File: src/rtl/dds_pkg.sv
// Shared constants for the DDS phase accumulator and quarter-wave sine path.
package dds_pkg;

  localparam int unsigned PHASE_W = 8;
  localparam int unsigned CNT_W   = 6;
  localparam int unsigned MAG_W   = 8;
  localparam int unsigned ROM_W   = 7;

  localparam logic [MAG_W-1:0] MID  = 8'd128;
  localparam logic [ROM_W-1:0] PEAK = 7'd127;

endpackage

File: src/rtl/sine_quarter_rom.sv
// First quadrant of a sine wave, 64 entries of round(127*sin(pi/2*k/64)).
module sine_quarter_rom
  import dds_pkg::*;
(
  input  logic [CNT_W-1:0] idx_i,
  output logic [ROM_W-1:0] val_o
);

  always_comb begin
    val_o = '0;
    case (idx_i)
      6'd0:  val_o = 7'd0;
      6'd1:  val_o = 7'd3;
      6'd2:  val_o = 7'd6;
      6'd3:  val_o = 7'd9;
      6'd4:  val_o = 7'd12;
      6'd5:  val_o = 7'd16;
      6'd6:  val_o = 7'd19;
      6'd7:  val_o = 7'd22;
      6'd8:  val_o = 7'd25;
      6'd9:  val_o = 7'd28;
      6'd10: val_o = 7'd31;
      6'd11: val_o = 7'd34;
      6'd12: val_o = 7'd37;
      6'd13: val_o = 7'd40;
      6'd14: val_o = 7'd43;
      6'd15: val_o = 7'd46;
      6'd16: val_o = 7'd49;
      6'd17: val_o = 7'd51;
      6'd18: val_o = 7'd54;
      6'd19: val_o = 7'd57;
      6'd20: val_o = 7'd60;
      6'd21: val_o = 7'd63;
      6'd22: val_o = 7'd65;
      6'd23: val_o = 7'd68;
      6'd24: val_o = 7'd71;
      6'd25: val_o = 7'd73;
      6'd26: val_o = 7'd76;
      6'd27: val_o = 7'd78;
      6'd28: val_o = 7'd81;
      6'd29: val_o = 7'd83;
      6'd30: val_o = 7'd85;
      6'd31: val_o = 7'd88;
      6'd32: val_o = 7'd90;
      6'd33: val_o = 7'd92;
      6'd34: val_o = 7'd94;
      6'd35: val_o = 7'd96;
      6'd36: val_o = 7'd98;
      6'd37: val_o = 7'd100;
      6'd38: val_o = 7'd102;
      6'd39: val_o = 7'd104;
      6'd40: val_o = 7'd106;
      6'd41: val_o = 7'd107;
      6'd42: val_o = 7'd109;
      6'd43: val_o = 7'd111;
      6'd44: val_o = 7'd112;
      6'd45: val_o = 7'd113;
      6'd46: val_o = 7'd115;
      6'd47: val_o = 7'd116;
      6'd48: val_o = 7'd117;
      6'd49: val_o = 7'd118;
      6'd50: val_o = 7'd120;
      6'd51: val_o = 7'd121;
      6'd52: val_o = 7'd122;
      6'd53: val_o = 7'd122;
      6'd54: val_o = 7'd123;
      6'd55: val_o = 7'd124;
      6'd56: val_o = 7'd125;
      6'd57: val_o = 7'd125;
      6'd58: val_o = 7'd126;
      6'd59: val_o = 7'd126;
      6'd60: val_o = 7'd126;
      6'd61: val_o = 7'd127;
      6'd62: val_o = 7'd127;
      6'd63: val_o = 7'd127;
      default: val_o = '0;
    endcase
  end

endmodule

File: src/rtl/dds_phase_sine_core.sv
// DDS core: 8-bit phase accumulator feeding a folded quarter-wave sine lookup.
// The registered sample is f(phase) of the pre-increment phase, so it lags phase_out by one cycle.
module dds_phase_sine_core
  import dds_pkg::*;
#(
  parameter int unsigned STEP = 1
) (
  input  logic               clk,
  input  logic               rst,
  input  logic               en,
  output logic [PHASE_W-1:0] phase_out,
  output logic [MAG_W-1:0]   magnitude
);

  localparam logic [PHASE_W-1:0] StepInc = PHASE_W'(STEP);

  logic [PHASE_W-1:0] phase_q, phase_d;
  logic [MAG_W-1:0]   mag_q, mag_d;

  logic [CNT_W-1:0] cnt;
  logic [1:0]       quad;
  logic [CNT_W-1:0] cnt_neg;
  logic [CNT_W-1:0] rom_idx;
  logic [ROM_W-1:0] rom_val;
  logic             peak;
  logic [ROM_W-1:0] amp;
  logic [MAG_W-1:0] sample;

  assign cnt  = phase_q[CNT_W-1:0];
  assign quad = phase_q[PHASE_W-1:CNT_W];

  // Odd quadrants run the table backwards; 64-c in 6 bits is the two's complement.
  assign cnt_neg = (~cnt) + 6'd1;
  assign rom_idx = quad[0] ? cnt_neg : cnt;

  // A mirrored c==0 would alias to idx 0; it is really the top of the wave.
  assign peak = quad[0] & ~(|cnt);

  sine_quarter_rom u_rom (
    .idx_i (rom_idx),
    .val_o (rom_val)
  );

  assign amp    = peak ? PEAK : rom_val;
  assign sample = quad[1] ? (MID - {1'b0, amp}) : (MID + {1'b0, amp});

  always_comb begin
    phase_d = phase_q;
    mag_d   = mag_q;
    if (en) begin
      phase_d = phase_q + StepInc;
      mag_d   = sample;
    end
  end

  always_ff @(posedge clk or posedge rst) begin
    if (rst) begin
      phase_q <= '0;
      mag_q   <= MID;
    end else begin
      phase_q <= phase_d;
      mag_q   <= mag_d;
    end
  end

  assign phase_out = phase_q;
  assign magnitude = mag_q;

endmodule

File: config.mk
export PLATFORM = ihp-sg13g2
export DESIGN_NAME = dds_phase_sine_core
export DESIGN_NICKNAME = d
export VERILOG_FILES = /design/src/rtl/dds_pkg.sv /design/src/rtl/sine_quarter_rom.sv /design/src/rtl/dds_phase_sine_core.sv
export SDC_FILE = /design/constraint.sdc
export NUM_CORES = 1
export LEC_CHECK = 0
export ABC_AREA = 1
export ABC_CLOCK_PERIOD_IN_PS = 1800
export BUFFER_PORTS_ARGS = -buffer_cell sg13g2_buf_4
export CORE_ASPECT_RATIO = 0.8
export CORE_UTILIZATION = 50
export CTS_BUF_LIST = sg13g2_buf_4
export CTS_CLUSTER_SIZE = 8
export DETAILED_ROUTE_END_ITERATION = 10
export PLACE_DENSITY = 0.75
export SYNTH_ARGS = -nofsm -noshare
export SYNTH_HDL_FRONTEND = slang
export SYNTH_SLANG_ARGS = --single-unit
export TNS_END_PERCENT = 50
File: constraint.sdc
create_clock -name clk -period 1.8 [get_ports clk]
set_input_delay 0.36 -clock clk [delete_from_list [all_inputs] [get_ports clk]]
set_output_delay 0.36 -clock clk [all_outputs]
set_load 0.01 [all_outputs]
=== Yosys cells after proc, flatten, opt, wreduce, memory -nomap -nowiden ===
Memory sizes are Yosys's and may differ from the RTL's.
Index checks and enable logic that the tools add are counted.

* Add/sub/neg operators: 4
* $mul: 0
* Divide/modulo/power cells: 0
* $lt $le $gt $ge: 0
* Equality and inequality tests: 0
* Shift operators: 0
* Muxes and demuxes: 3
* Bitwise operators: 3
* Reduce and logical (&&, ||, !) cells: 1

{| class="wikitable"
|+ Operators with widths
! operator !! number
|-
| $add 8x1->8 const B || 1
|-
| $add 8x7->8 const A || 1
|-
| $mux 8 || 1
|-
| $sub 8x7->8 const A || 1
|-
| $mux 7 || 1
|-
| $add 6x1->6 const B || 1
|-
| $mux 6 || 1
|-
| $not 6->6 || 1
|-
| $reduce_or 6->1 || 1
|-
| $and 1x1->1 || 1
|-
| $not 1->1 || 1
|}

* Register bits after elaboration: 16
* Latch bits: 0
* Bits in writable memories: 0
* Bits in read-only memories: 448
* Input bits: 3
* Word-level logic and storage cells: 14
* Memories kept: 1

{| class="wikitable"
|+ Memory list
! memory !! words !! bits a word !! rd ports !! clocked after Yosys merged registers in !! write ports !! line !! RTL
|-
| (name not given) || 64 || 7 || 1 || 0 || 0 || sine_quarter_rom.sv:11 || <nowiki>case (idx_i)</nowiki>
|}

=== Longest topological paths before layout ===
Gate-level depths: netlist of the first run.
An unclocked memory read counts as a cell.

* Depth after elaboration: 7
* Mapped depth: 19

=== Cells and area by module ===
A second synthesis of the first run with hierarchy kept.

* Cells, all modules: 207
* Area, all modules: 2509.3 sq um

{| class="wikitable"
|+ By module, submodules not included
! module !! instances !! cells each !! area each (sq um) !! seq. area each (sq um)
|-
| dds_phase_sine_core || 1 || 105 || 1589.4 || 783.8
|-
| sine_quarter_rom || 1 || 102 || 919.9 || 0.0
|}

=== Worst setup path before layout of the first run ===
Ideal clock, no wire load.

* Path kind: register -> register
* From: register phase_q[0] (netlist: phase_out[0])
* To: register mag_q[6] (netlist: magnitude[6])
* Setup time: 0.119 ns
* Arrival time: 1.592 ns
* Data required time: 1.681 ns
* Path slack: 0.089 ns
* Cell stages (with the launch flop): 19
* Buffers on the path: 1
* Cells stage by stage: dfrbpq_1 > buf_16 > nor2_2 > nand2_2 > nand2_2 > xnor2_1 > nand2_2 > inv_2 > nand2_2 > nand2_2 > nand2_2 > nor2b_2 > nand2_2 > nor2_2 > nand4_1 > nand2_2 > nand3_1 > nand2_1 > nand2_1

* Cells in the longest elaborated chain, start to end: 7
* Elaborated cells on any way between the ends: 11
* Classes of those cells: add/sub: 3; mux: 3; bitwise: 3; reduce/logical: 1; memory: 1

{| class="wikitable"
|+ RTL lines
! element !! line !! RTL
|-
| start: declaration || dds_phase_sine_core.sv:17 || <nowiki>logic [PHASE_W-1:0] phase_q, phase_d;</nowiki>
|-
| start signal: assignment || dds_phase_sine_core.sv:61 || <nowiki>phase_q <= phase_d;</nowiki>
|-
| $not 6->6 || dds_phase_sine_core.sv:33 || <nowiki>assign cnt_neg = (~cnt) + 6'd1;</nowiki>
|-
| $add 6x1->6 || dds_phase_sine_core.sv:33 ||
|-
| $mux 6 || dds_phase_sine_core.sv:34 || <nowiki>assign rom_idx = quad[0] ? cnt_neg : cnt;</nowiki>
|-
| $mem_v2 64x7 || n/a ||
|-
| $mux 7 (*) || dds_phase_sine_core.sv:44 || <nowiki>assign amp = peak ? PEAK : rom_val;</nowiki>
|-
| $add 8x7->8 or $sub 8x7->8 (tied branches) || dds_phase_sine_core.sv:45 || <nowiki>assign sample = quad[1] ? (MID - {1'b0, amp}) : (MID + {1'b0, amp});</nowiki>
|-
| $mux 8 (*) || dds_phase_sine_core.sv:45 ||
|-
| end signal: assignment || dds_phase_sine_core.sv:62 || <nowiki>mag_q <= mag_d;</nowiki>
|-
| end: declaration || dds_phase_sine_core.sv:18 || <nowiki>logic [MAG_W-1:0] mag_q, mag_d;</nowiki>
|}

Every way passes the cells marked *; elsewhere a longest branch is shown, timed or not.
A chain may end at the register's enable or synchronous reset.

=== Worst setup path after layout of the first run ===
* From: register phase_q[1] (netlist: phase_out[1])
* To: register mag_q[6] (netlist: magnitude[6])

Same word-level chain as after synthesis.

==> flow_summary.json, run 1 <==
{
  "cts_tree": "built",
  "crit_path_end_kind": "flip-flop",
  "worst_pin_slew_ps": 238,
  "syn_inst": 244,
  "wl_per_cell_um": 19.2,
  "cts_buffers": 5,
  "clock_latency_ps": 180,
  "holdBufCountCts": 0,
  "clock-sinks": 16,
  "drt-pass1-iter-count": 4,
  "multi_input_area_um2": 1790,
  "hold_violations": 0,
  "antennaDiodeCount": 0,
  "synth.most_common_cell": "nand2_1",
  "synth_flop_cell": "dfrbpq_1",
  "post-dp-hpwl_um": 4630,
  "fillers": 296,
  "htree_levels": 2,
  "drv_fanout": 0,
  "die_x_um": 118,
  "areaGrowthSynthToFinish_pct": 23.2,
  "antenna_found_initial": 0,
  "post-route-min-period_ps": 1730,
  "crit_path_start_kind": "flip-flop",
  "ys_ff_latch": 16,
  "grt_pass1_wl_um": 9420,
  "yosysTopAreaCellShare": 0.287,
  "run_status": "complete, no violations",
  "overflow": 0,
  "drc": 0,
  "root_buffer": "buf_4",
  "num_vias": 1718,
  "taps": 0,
  "numPortBuffers": 18,
  "crit_type": "reg2reg",
  "fin_crit_sh": 0.960,
  "ys_seq_area_frac": 0.287,
  "die_area_um2": 11900,
  "place_congestion": 0.469,
  "drt_iter0_drc": 111,
  "synth_common_cells": "84 x nand2_1, 35 x nor2_1, 23 x nand3_1",
  "timing.final.ws_setup_ps": 71.2,
  "yosys-top-cells-area": "dfrbpq_1 29%, nand2_1 22%, nor2_1 9.3%",
  "grt_max_degree": 9,
  "crit_arrival_ps": 1790,
  "critPathRequiredTime_ps": 1860,
  "ios": 19,
  "cp_top_family": "simple AND/OR/NAND/NOR gates",
  "worst_clock_skew_ps": 1.92,
  "grt_pass1_vias": 1663,
  "fin_nets": 308,
  "slowest_stage": "dfrbpq_2",
  "initial_utilization": 0.518,
  "metal2Wirelength_um": 2960,
  "slew_headroom": 0.905,
  "finalSetupViolations": 0,
  "slowest_delay_ps": 190,
  "ys_warn_count": 1,
  "wl_metal3_um": 2610,
  "drv_slew": 0,
  "num_rows": 17,
  "hold_path_class": "reg2reg",
  "clk_path_buf_depth": 2,
  "path_max_fanout": 6,
  "layout-drive-gt1-share": 0.228,
  "grt.total_usage": 0.0687,
  "syn_area_per_cell_um2": 11.2,
  "rsz0062_at_grt": "true",
  "ant_nets": 0,
  "dp_slack_ps": 38.2,
  "syn-num-nets": 247,
  "yosysTopAreaCell": "dfrbpq_1",
  "synth_cell_types": 23,
  "metal4_length_um": 251,
  "cap_violations": 0,
  "core-area_um2": 5270,
  "netlist_area_um2": 2730,
  "seq_area_um2": 786,
  "fp.dieH_um": 101,
  "fmax_ghz": 0.578,
  "drt-total-wl_um": 5820,
  "crit_buf_inv": 0,
  "vias_per_cell": 5.67,
  "worstPathCellList": "nor2_2 -> nor2_2 -> xnor2_1 -> nor2_1 -> nor2_1 -> nand2_1 -> nand2_1 -> nor2_1 -> nor2_1 -> nor2b_1 -> nor2_2 -> nand4_1 -> nand2_2 -> nand3_1 -> nand2_1 -> nand2_1",
  "clk_pin_slew_worst_paths_ps": 40
}
## registers in the layout, indices dropped and copies added, names as in the netlist
signal / count
phase_out: 8
magnitude: 8
## layout by cell type, fill, tap and decap left out, types with 3 or more instances in the layout
master	synthesis	final
buf_1	3	31
inv_2	4	4
nand2_2	10	16
xnor2_1	8	8
nand3_1	23	23
nor2_2	3	7
xor2_1	4	4
a21oi_1	18	15
o21ai_1	5	5
buf_2	0	10
buf_4	1	23
nor3_1	4	3
inv_1	16	15
nor2_1	35	31
a21oi_2	1	4
dfrbpq_1	16	15
nand2_1	84	78
## cell type report
type,instances,share of cell area
Sequential cell,16,0.233
Multi-Input combinational cell,202,0.531
Timing Repair Buffer,60,0.178
Inverter,20,0.0361
Clock buffer,5,0.0216
## metrics by stage
step           cells  instance area (um2)  TNS (ps)  hold slack [ps]   util
4_1_cts          289                 3160         0              302  0.600
3_3_place_gp     284                 3090         0              287  0.586
6_report         303                 3370         0              299  0.638
3_5_place_dp     284                 3090         0              291  0.586
2_1_floorplan    244                 2730         0              297      -
5_1_grt          303                 3370     -77.5              324  0.638
## path summary, 6_finish.rpt
check,startpoint,to,slack (ps),cells after the start
max,phase_out[1],magnitude[6],70,16
min,magnitude[1],magnitude[1],300,2
max reg2reg,phase_out[1],magnitude[6],70,16
min reg2reg,magnitude[1],magnitude[1],300,2
max in group asynchronous,rst,magnitude[0],1080,3
min in group asynchronous,rst,phase_out[3],410,2
## cells by family (layout without fill, tap and decap cells)
family,count (synthesis),count (layout),synth area share
mux,1,1,0.00664
xor+xnor,12,12,0.0637
flops,16,16,0.287
simple gates,165,165,0.480
compound gates,24,24,0.0817
buf+inv,26,85,0.0810
## per-layer routing
layer	global-route usage	vias to the layer above	share of wire
Metal4	0	0	0.043
Metal2	0.170	764	0.51
Metal1	-	901	-
Metal3	0.112	53	0.45
Metal5	0	-	0
## worst min-delay path: stages, from the launching register on
cell and delay [ps]:
dfrbpq_1 180, nor2_1 50, a21oi_1 30
## repair_timing
item / CTS / global route
hold endpoints to repair: 0 / 0
resized for setup: 0 / 27
setup endpoints to repair: 0 / 7
setup buffers: 0 / 14
Power of run 1 is not shown: default switching activity piles up to over one toggle a cycle in this logic, so the estimate is an artifact.
==> run 2, diff against run 1 <==
REMOVE_ABC_BUFFERS = 1   (was unset)
==> run 2 against run 1 <==
Utilization shrank 0.65 points. Non-clock buffer count unchanged. Setup slack worse by 39 ps. Final area is 1.0% lower. Clock skew about the same. Count of clock-buffer cells in the layout unchanged. Via count is 2.2% lower. Flip-flop and latch count did not move. Sequential share of layout area increased by 0.35 points. Die area unchanged.
==> flow_summary.json, run 2 (synthesized netlist as in run 1, its figures left out) <==
{
  "run_status": "complete, no violations",
  "cts_buffers": 5,
  "num_rows": 17,
  "finish.utilization": 0.632,
  "slowest_delay_ps": 190,
  "holdBufCountCts": 0,
  "rr_worst_depth": 19,
  "crit_arrival_ps": 1830,
  "layout-drive-gt1-share": 0.215,
  "min-delay-start": "magnitude[5]",
  "ios": 19,
  "htree_levels": 2,
  "post-route-min-period_ps": 1770,
  "num_vias": 1681,
  "holdPathEnd": "magnitude[5]",
  "clock-sinks": 16,
  "metal4_length_um": 221,
  "worstPathCellList": "nor2_2 -> nor2_2 -> xnor2_1 -> buf_1 -> nand2_2 -> nand2_2 -> inv_2 -> nand2_2 -> nand2_2 -> nand2_2 -> nor2b_2 -> nand2_2 -> nor2_2 -> nand4_1 -> buf_2 -> nand2_2 -> nand3_1 -> nand2_1 -> nand2_1",
  "ant_nets": 0,
  "worst_pin_slew_ps": 222,
  "drt_iter0_drc": 177,
  "vias_per_cell": 5.55,
  "crit_path_end_kind": "flip-flop",
  "hold_path_class": "reg2reg",
  "initial_utilization": 0.518,
  "core-area_um2": 5270,
  "r2r_setup_slack_ps": 30,
  "multi_input_area_um2": 1770,
  "clock_latency_ps": 180,
  "fp.dieH_um": 101,
  "path_max_fanout": 6,
  "grt_max_degree": 9,
  "numPortBuffers": 18,
  "crit_type": "reg2reg",
  "grt_pass1_wl_um": 8960,
  "timing.final.ws_setup_ps": 32.5,
  "seq_area_um2": 789,
  "die_area_um2": 11900,
  "cap_violations": 0,
  "fillers": 317,
  "final_cell_mix": "77 x nand2_1, 33 x buf_1, 32 x nor2_1, 24 x buf_4, 23 x nand3_1",
  "fin_nets": 308,
  "final_common_cell": "nand2_1",
  "finalSetupViolations": 0,
  "antenna_found_initial": 0,
  "hold_violations": 0,
  "drv_slew": 0,
  "post_dp_cell_area_um2": 3010,
  "die_x_um": 118,
  "r2r_start": "phase_out[1]",
  "drt-total-wl_um": 5480,
  "cp_top_family": "simple AND/OR/NAND/NOR gates",
  "wl_per_cell_um": 18.1,
  "antennaDiodeCount": 0,
  "crit_path_start_kind": "flip-flop",
  "taps": 0,
  "place_congestion": 0.509,
  "min_path_cells": 2,
  "post-dp-hpwl_um": 4260,
  "slowest_stage": "dfrbpq_2",
  "crit_buf_inv": 3,
  "worst_clock_skew_ps": 1.45,
  "r2r_end": "magnitude[6]",
  "fmax_ghz": 0.566,
  "drv_fanout": 0,
  "cts_tree": "built",
  "drc": 0,
  "dp_slack_ps": -1.79,
  "overflow": 0,
  "finalInstanceArea_um2": 3330,
  "crit_path_frequent_cell": "nand2_2",
  "clk_path_buf_depth": 2,
  "slew_headroom": 0.912,
  "areaGrowthSynthToFinish_pct": 22.0,
  "clk_pin_slew_worst_paths_ps": 40,
  "grt_pass1_vias": 1615,
  "fin_crit_sh": 0.982,
  "grt.total_usage": 0.0643,
  "rsz0062_at_grt": "true",
  "root_buffer": "buf_4",
  "critPathRequiredTime_ps": 1870,
  "drt-pass1-iter-count": 4,
  "metal2Wirelength_um": 2830,
  "wl_metal3_um": 2430
}
-- run 2: cell types whose count changed in the layout (fill, tap and decap cells not counted), moves of 2 or more --
cell	before	now
a21oi_1	15	18
a21oi_2	4	1
buf_1	31	33
buf_2	10	8
dfrbpq_1	15	13
dfrbpq_2	1	3
-- run 2: metrics by stage --
step	cells	hold WS (ps)	setup TNS, ps
global route	303	314	-504
global placement	273	287	0
CTS	278	304	0
finish	303	300	0
detailed placement	273	291	-1.79
floorplan	238	296	-22.9
-- run 2: area by class of cell --
class | instances | area share
Multi-Input combinational cell | 202 | 0.530
Sequential cell | 16 | 0.237
Timing Repair Buffer | 60 | 0.176
Inverter | 20 | 0.0348
Clock buffer | 5 | 0.0218
-- run 2: layer usage --
metal,GRT usage,part of all wire
Metal2,0.158,0.52
Metal3,0.105,0.44
Metal4,0,0.040
Metal5,0,0
-- run 2: worst max path at each step --
| stage | to | start | cells after the start |
|---|---|---|---|
| floorplan | magnitude[6] | phase_out[6] | 17 |
| global placement | magnitude[6] | phase_out[1] | 15 |
| detailed placement | magnitude[6] | phase_out[0] | 15 |
| CTS | magnitude[7] | phase_out[0] | 16 |
| global route | magnitude[6] | phase_out[1] | 19 |
| finish | magnitude[6] | phase_out[1] | 19 |
-- run 2: tightest hold or removal path, stage by stage, from the launching register on --
cell      delay, ps
dfrbpq_1        180
nand2_1          40
nand2_1          40
-- run 2: repair_timing --
action                     4_1_cts  5_1_grt
resized for setup                1       17
pin swaps                        0       12
setup buffers                    0       25
setup endpoints to repair        2        8
cloned                           0        0
Power of run 2 is left out for the same reason.
==> run 3, diff against run 2 <==
CORE_UTILIZATION = 55   (was 50)
PLACE_DENSITY = 0.81   (was 0.75)
==> run 3 against run 2 <==
First-iteration DRC count down 20%. Non-clock buffer count down 10. Final area down 0.44%. Maximum frequency up 0.89%. Clock skew up 1.9 ps. Global-route usage up 0.35 points. Critical endpoint is now magnitude[3]. Largest cell class unchanged.
==> flow_summary.json, run 3 (synthesized netlist as in run 1, its figures left out) <==
{
  "slowest_delay_ps": 250,
  "grt_max_degree": 9,
  "layout-drive-gt1-share": 0.249,
  "drv_slew": 0,
  "antenna_found_initial": 0,
  "die_area_um2": 11200,
  "run_status": "complete, no violations",
  "htree_levels": 2,
  "r2r_start": "phase_out[0]",
  "num_vias": 1664,
  "core-area_um2": 4730,
  "r2r_end": "magnitude[3]",
  "numPortBuffers": 18,
  "holdPathEnd": "magnitude[5]",
  "crit_type": "reg2reg",
  "placedCellCount": 273,
  "overflow": 0,
  "place_congestion": 0.459,
  "crit_path_end_kind": "flip-flop",
  "slowest_stage": "xnor2_1",
  "wl_metal3_um": 2350,
  "initial_utilization": 0.577,
  "die_x_um": 114,
  "drt-total-wl_um": 5520,
  "drc": 0,
  "fin_crit_sh": 0.973,
  "num_rows": 16,
  "clk_pin_slew_worst_paths_ps": 40,
  "fin_cells": 293,
  "finalInstanceArea_um2": 3320,
  "ios": 19,
  "worst_pin_slew_ps": 242,
  "clock-sinks": 16,
  "vias_per_cell": 5.68,
  "seq_area_um2": 789,
  "final_common_cell": "nand2_1",
  "grt.total_usage": 0.0678,
  "rr_worst_depth": 15,
  "cap_violations": 0,
  "drt-pass1-iter-count": 4,
  "post-dp-hpwl_um": 4150,
  "worstPathCellList": "nor2_2 -> nor2_2 -> xnor2_1 -> buf_1 -> nand2_2 -> nand2_1 -> nand2_1 -> nor2_1 -> nor2_2 -> nor2b_2 -> nor2_2 -> buf_1 -> a21oi_1 -> xor2_1 -> a21oi_1",
  "final_cell_mix": "71 x nand2_1, 29 x buf_1, 28 x nor2_1",
  "hold_path_class": "reg2reg",
  "finalSetupViolations": 0,
  "fp.dieH_um": 98.0,
  "areaGrowthSynthToFinish_pct": 21.4,
  "hold_ws_ps": 296,
  "path_max_fanout": 6,
  "drt_iter0_drc": 142,
  "critPathRequiredTime_ps": 1850,
  "root_buffer": "buf_4",
  "multi_input_area_um2": 1820,
  "min_path_cells": 2,
  "crit_arrival_ps": 1810,
  "slew_headroom": 0.903,
  "post_dp_cell_area_um2": 3010,
  "metal2Wirelength_um": 2840,
  "fin_nets": 298,
  "metal4_length_um": 335,
  "clk_path_buf_depth": 2,
  "clock_latency_ps": 180,
  "taps": 0,
  "wl_per_cell_um": 18.9,
  "fillers": 265,
  "antennaDiodeCount": 0,
  "cts_buffers": 5,
  "rsz0062_at_grt": "true",
  "crit_path_start_kind": "flip-flop",
  "cts_tree": "built",
  "grt_pass1_wl_um": 8560,
  "grt_pass1_vias": 1576,
  "r2r_setup_slack_ps": 50,
  "worst_clock_skew_ps": 3.31,
  "ant_nets": 0,
  "crit_path_frequent_cell": "nor2_2",
  "setup_tns_ps": 0,
  "post-route-min-period_ps": 1750,
  "fmax_ghz": 0.571,
  "min-delay-start": "magnitude[5]",
  "drv_fanout": 0,
  "hold_violations": 0
}
## run 3: changes by cell type in the layout (fill, tap and decap cells not counted), moves of 2 or more
cell     previous run  this run
nand2_1            77        71
nor2_2              6        10
nand2_2            17        23
a21oi_1            18        16
buf_2               8         2
nor2_1             32        28
buf_1              33        29
a21oi_2             1         3
## run 3: final cells by class
cell class / instances / share of cell area
Sequential cell: 16 / 0.238
Inverter: 20 / 0.0366
Multi-Input combinational cell: 202 / 0.549
Timing Repair Buffer: 50 / 0.155
Clock buffer: 5 / 0.0219
## run 3: metal layers
| layer | GRT usage | vias to the layer above | part of all wire |
|---|---|---|---|
| Metal5 | 0 | - | 0 |
| Metal4 | 0 | 0 | 0.061 |
| Metal3 | 0.110 | 57 | 0.42 |
| Metal2 | 0.168 | 724 | 0.51 |
| Metal1 | - | 883 | - |
## run 3: worst max-delay path by stage
stage / from / to / slack [ps] / depth (start not counted)
finish: phase_out[0] / magnitude[3] / 50 / 15
global route: phase_out[0] / magnitude[7] / -100 / 15
CTS: phase_out[0] / magnitude[7] / 20 / 15
detailed placement: phase_out[0] / magnitude[7] / 20 / 15
global placement: phase_out[0] / magnitude[6] / 50 / 15
floorplan: phase_out[6] / magnitude[6] / -20 / 17
## run 3: per-stage QoR
stage / utilization / worst slack (ps)
6_report: 0.701 / 48.1
5_1_grt: 0.701 / -99.2
4_1_cts: 0.652 / 15.3
3_5_place_dp: 0.637 / 24.9
3_3_place_gp: 0.637 / 53.3
2_1_floorplan: - / -20.6
## run 3: what timing repair did
action | CTS | global route
hold buffers | 0 | 0
setup buffers | 0 | 15
gates resized for setup | 0 | 33
setup endpoints to repair | 0 | 7
## run 3: worst max-delay path: cells and delay by family (launching register included)
kind,cells,cell delay (ps)
compound gates,2,180
xor+xnor,2,380
buf+inv,2,220
flops,1,210
simple gates,9,630
Power of run 3 is left out for the same reason.
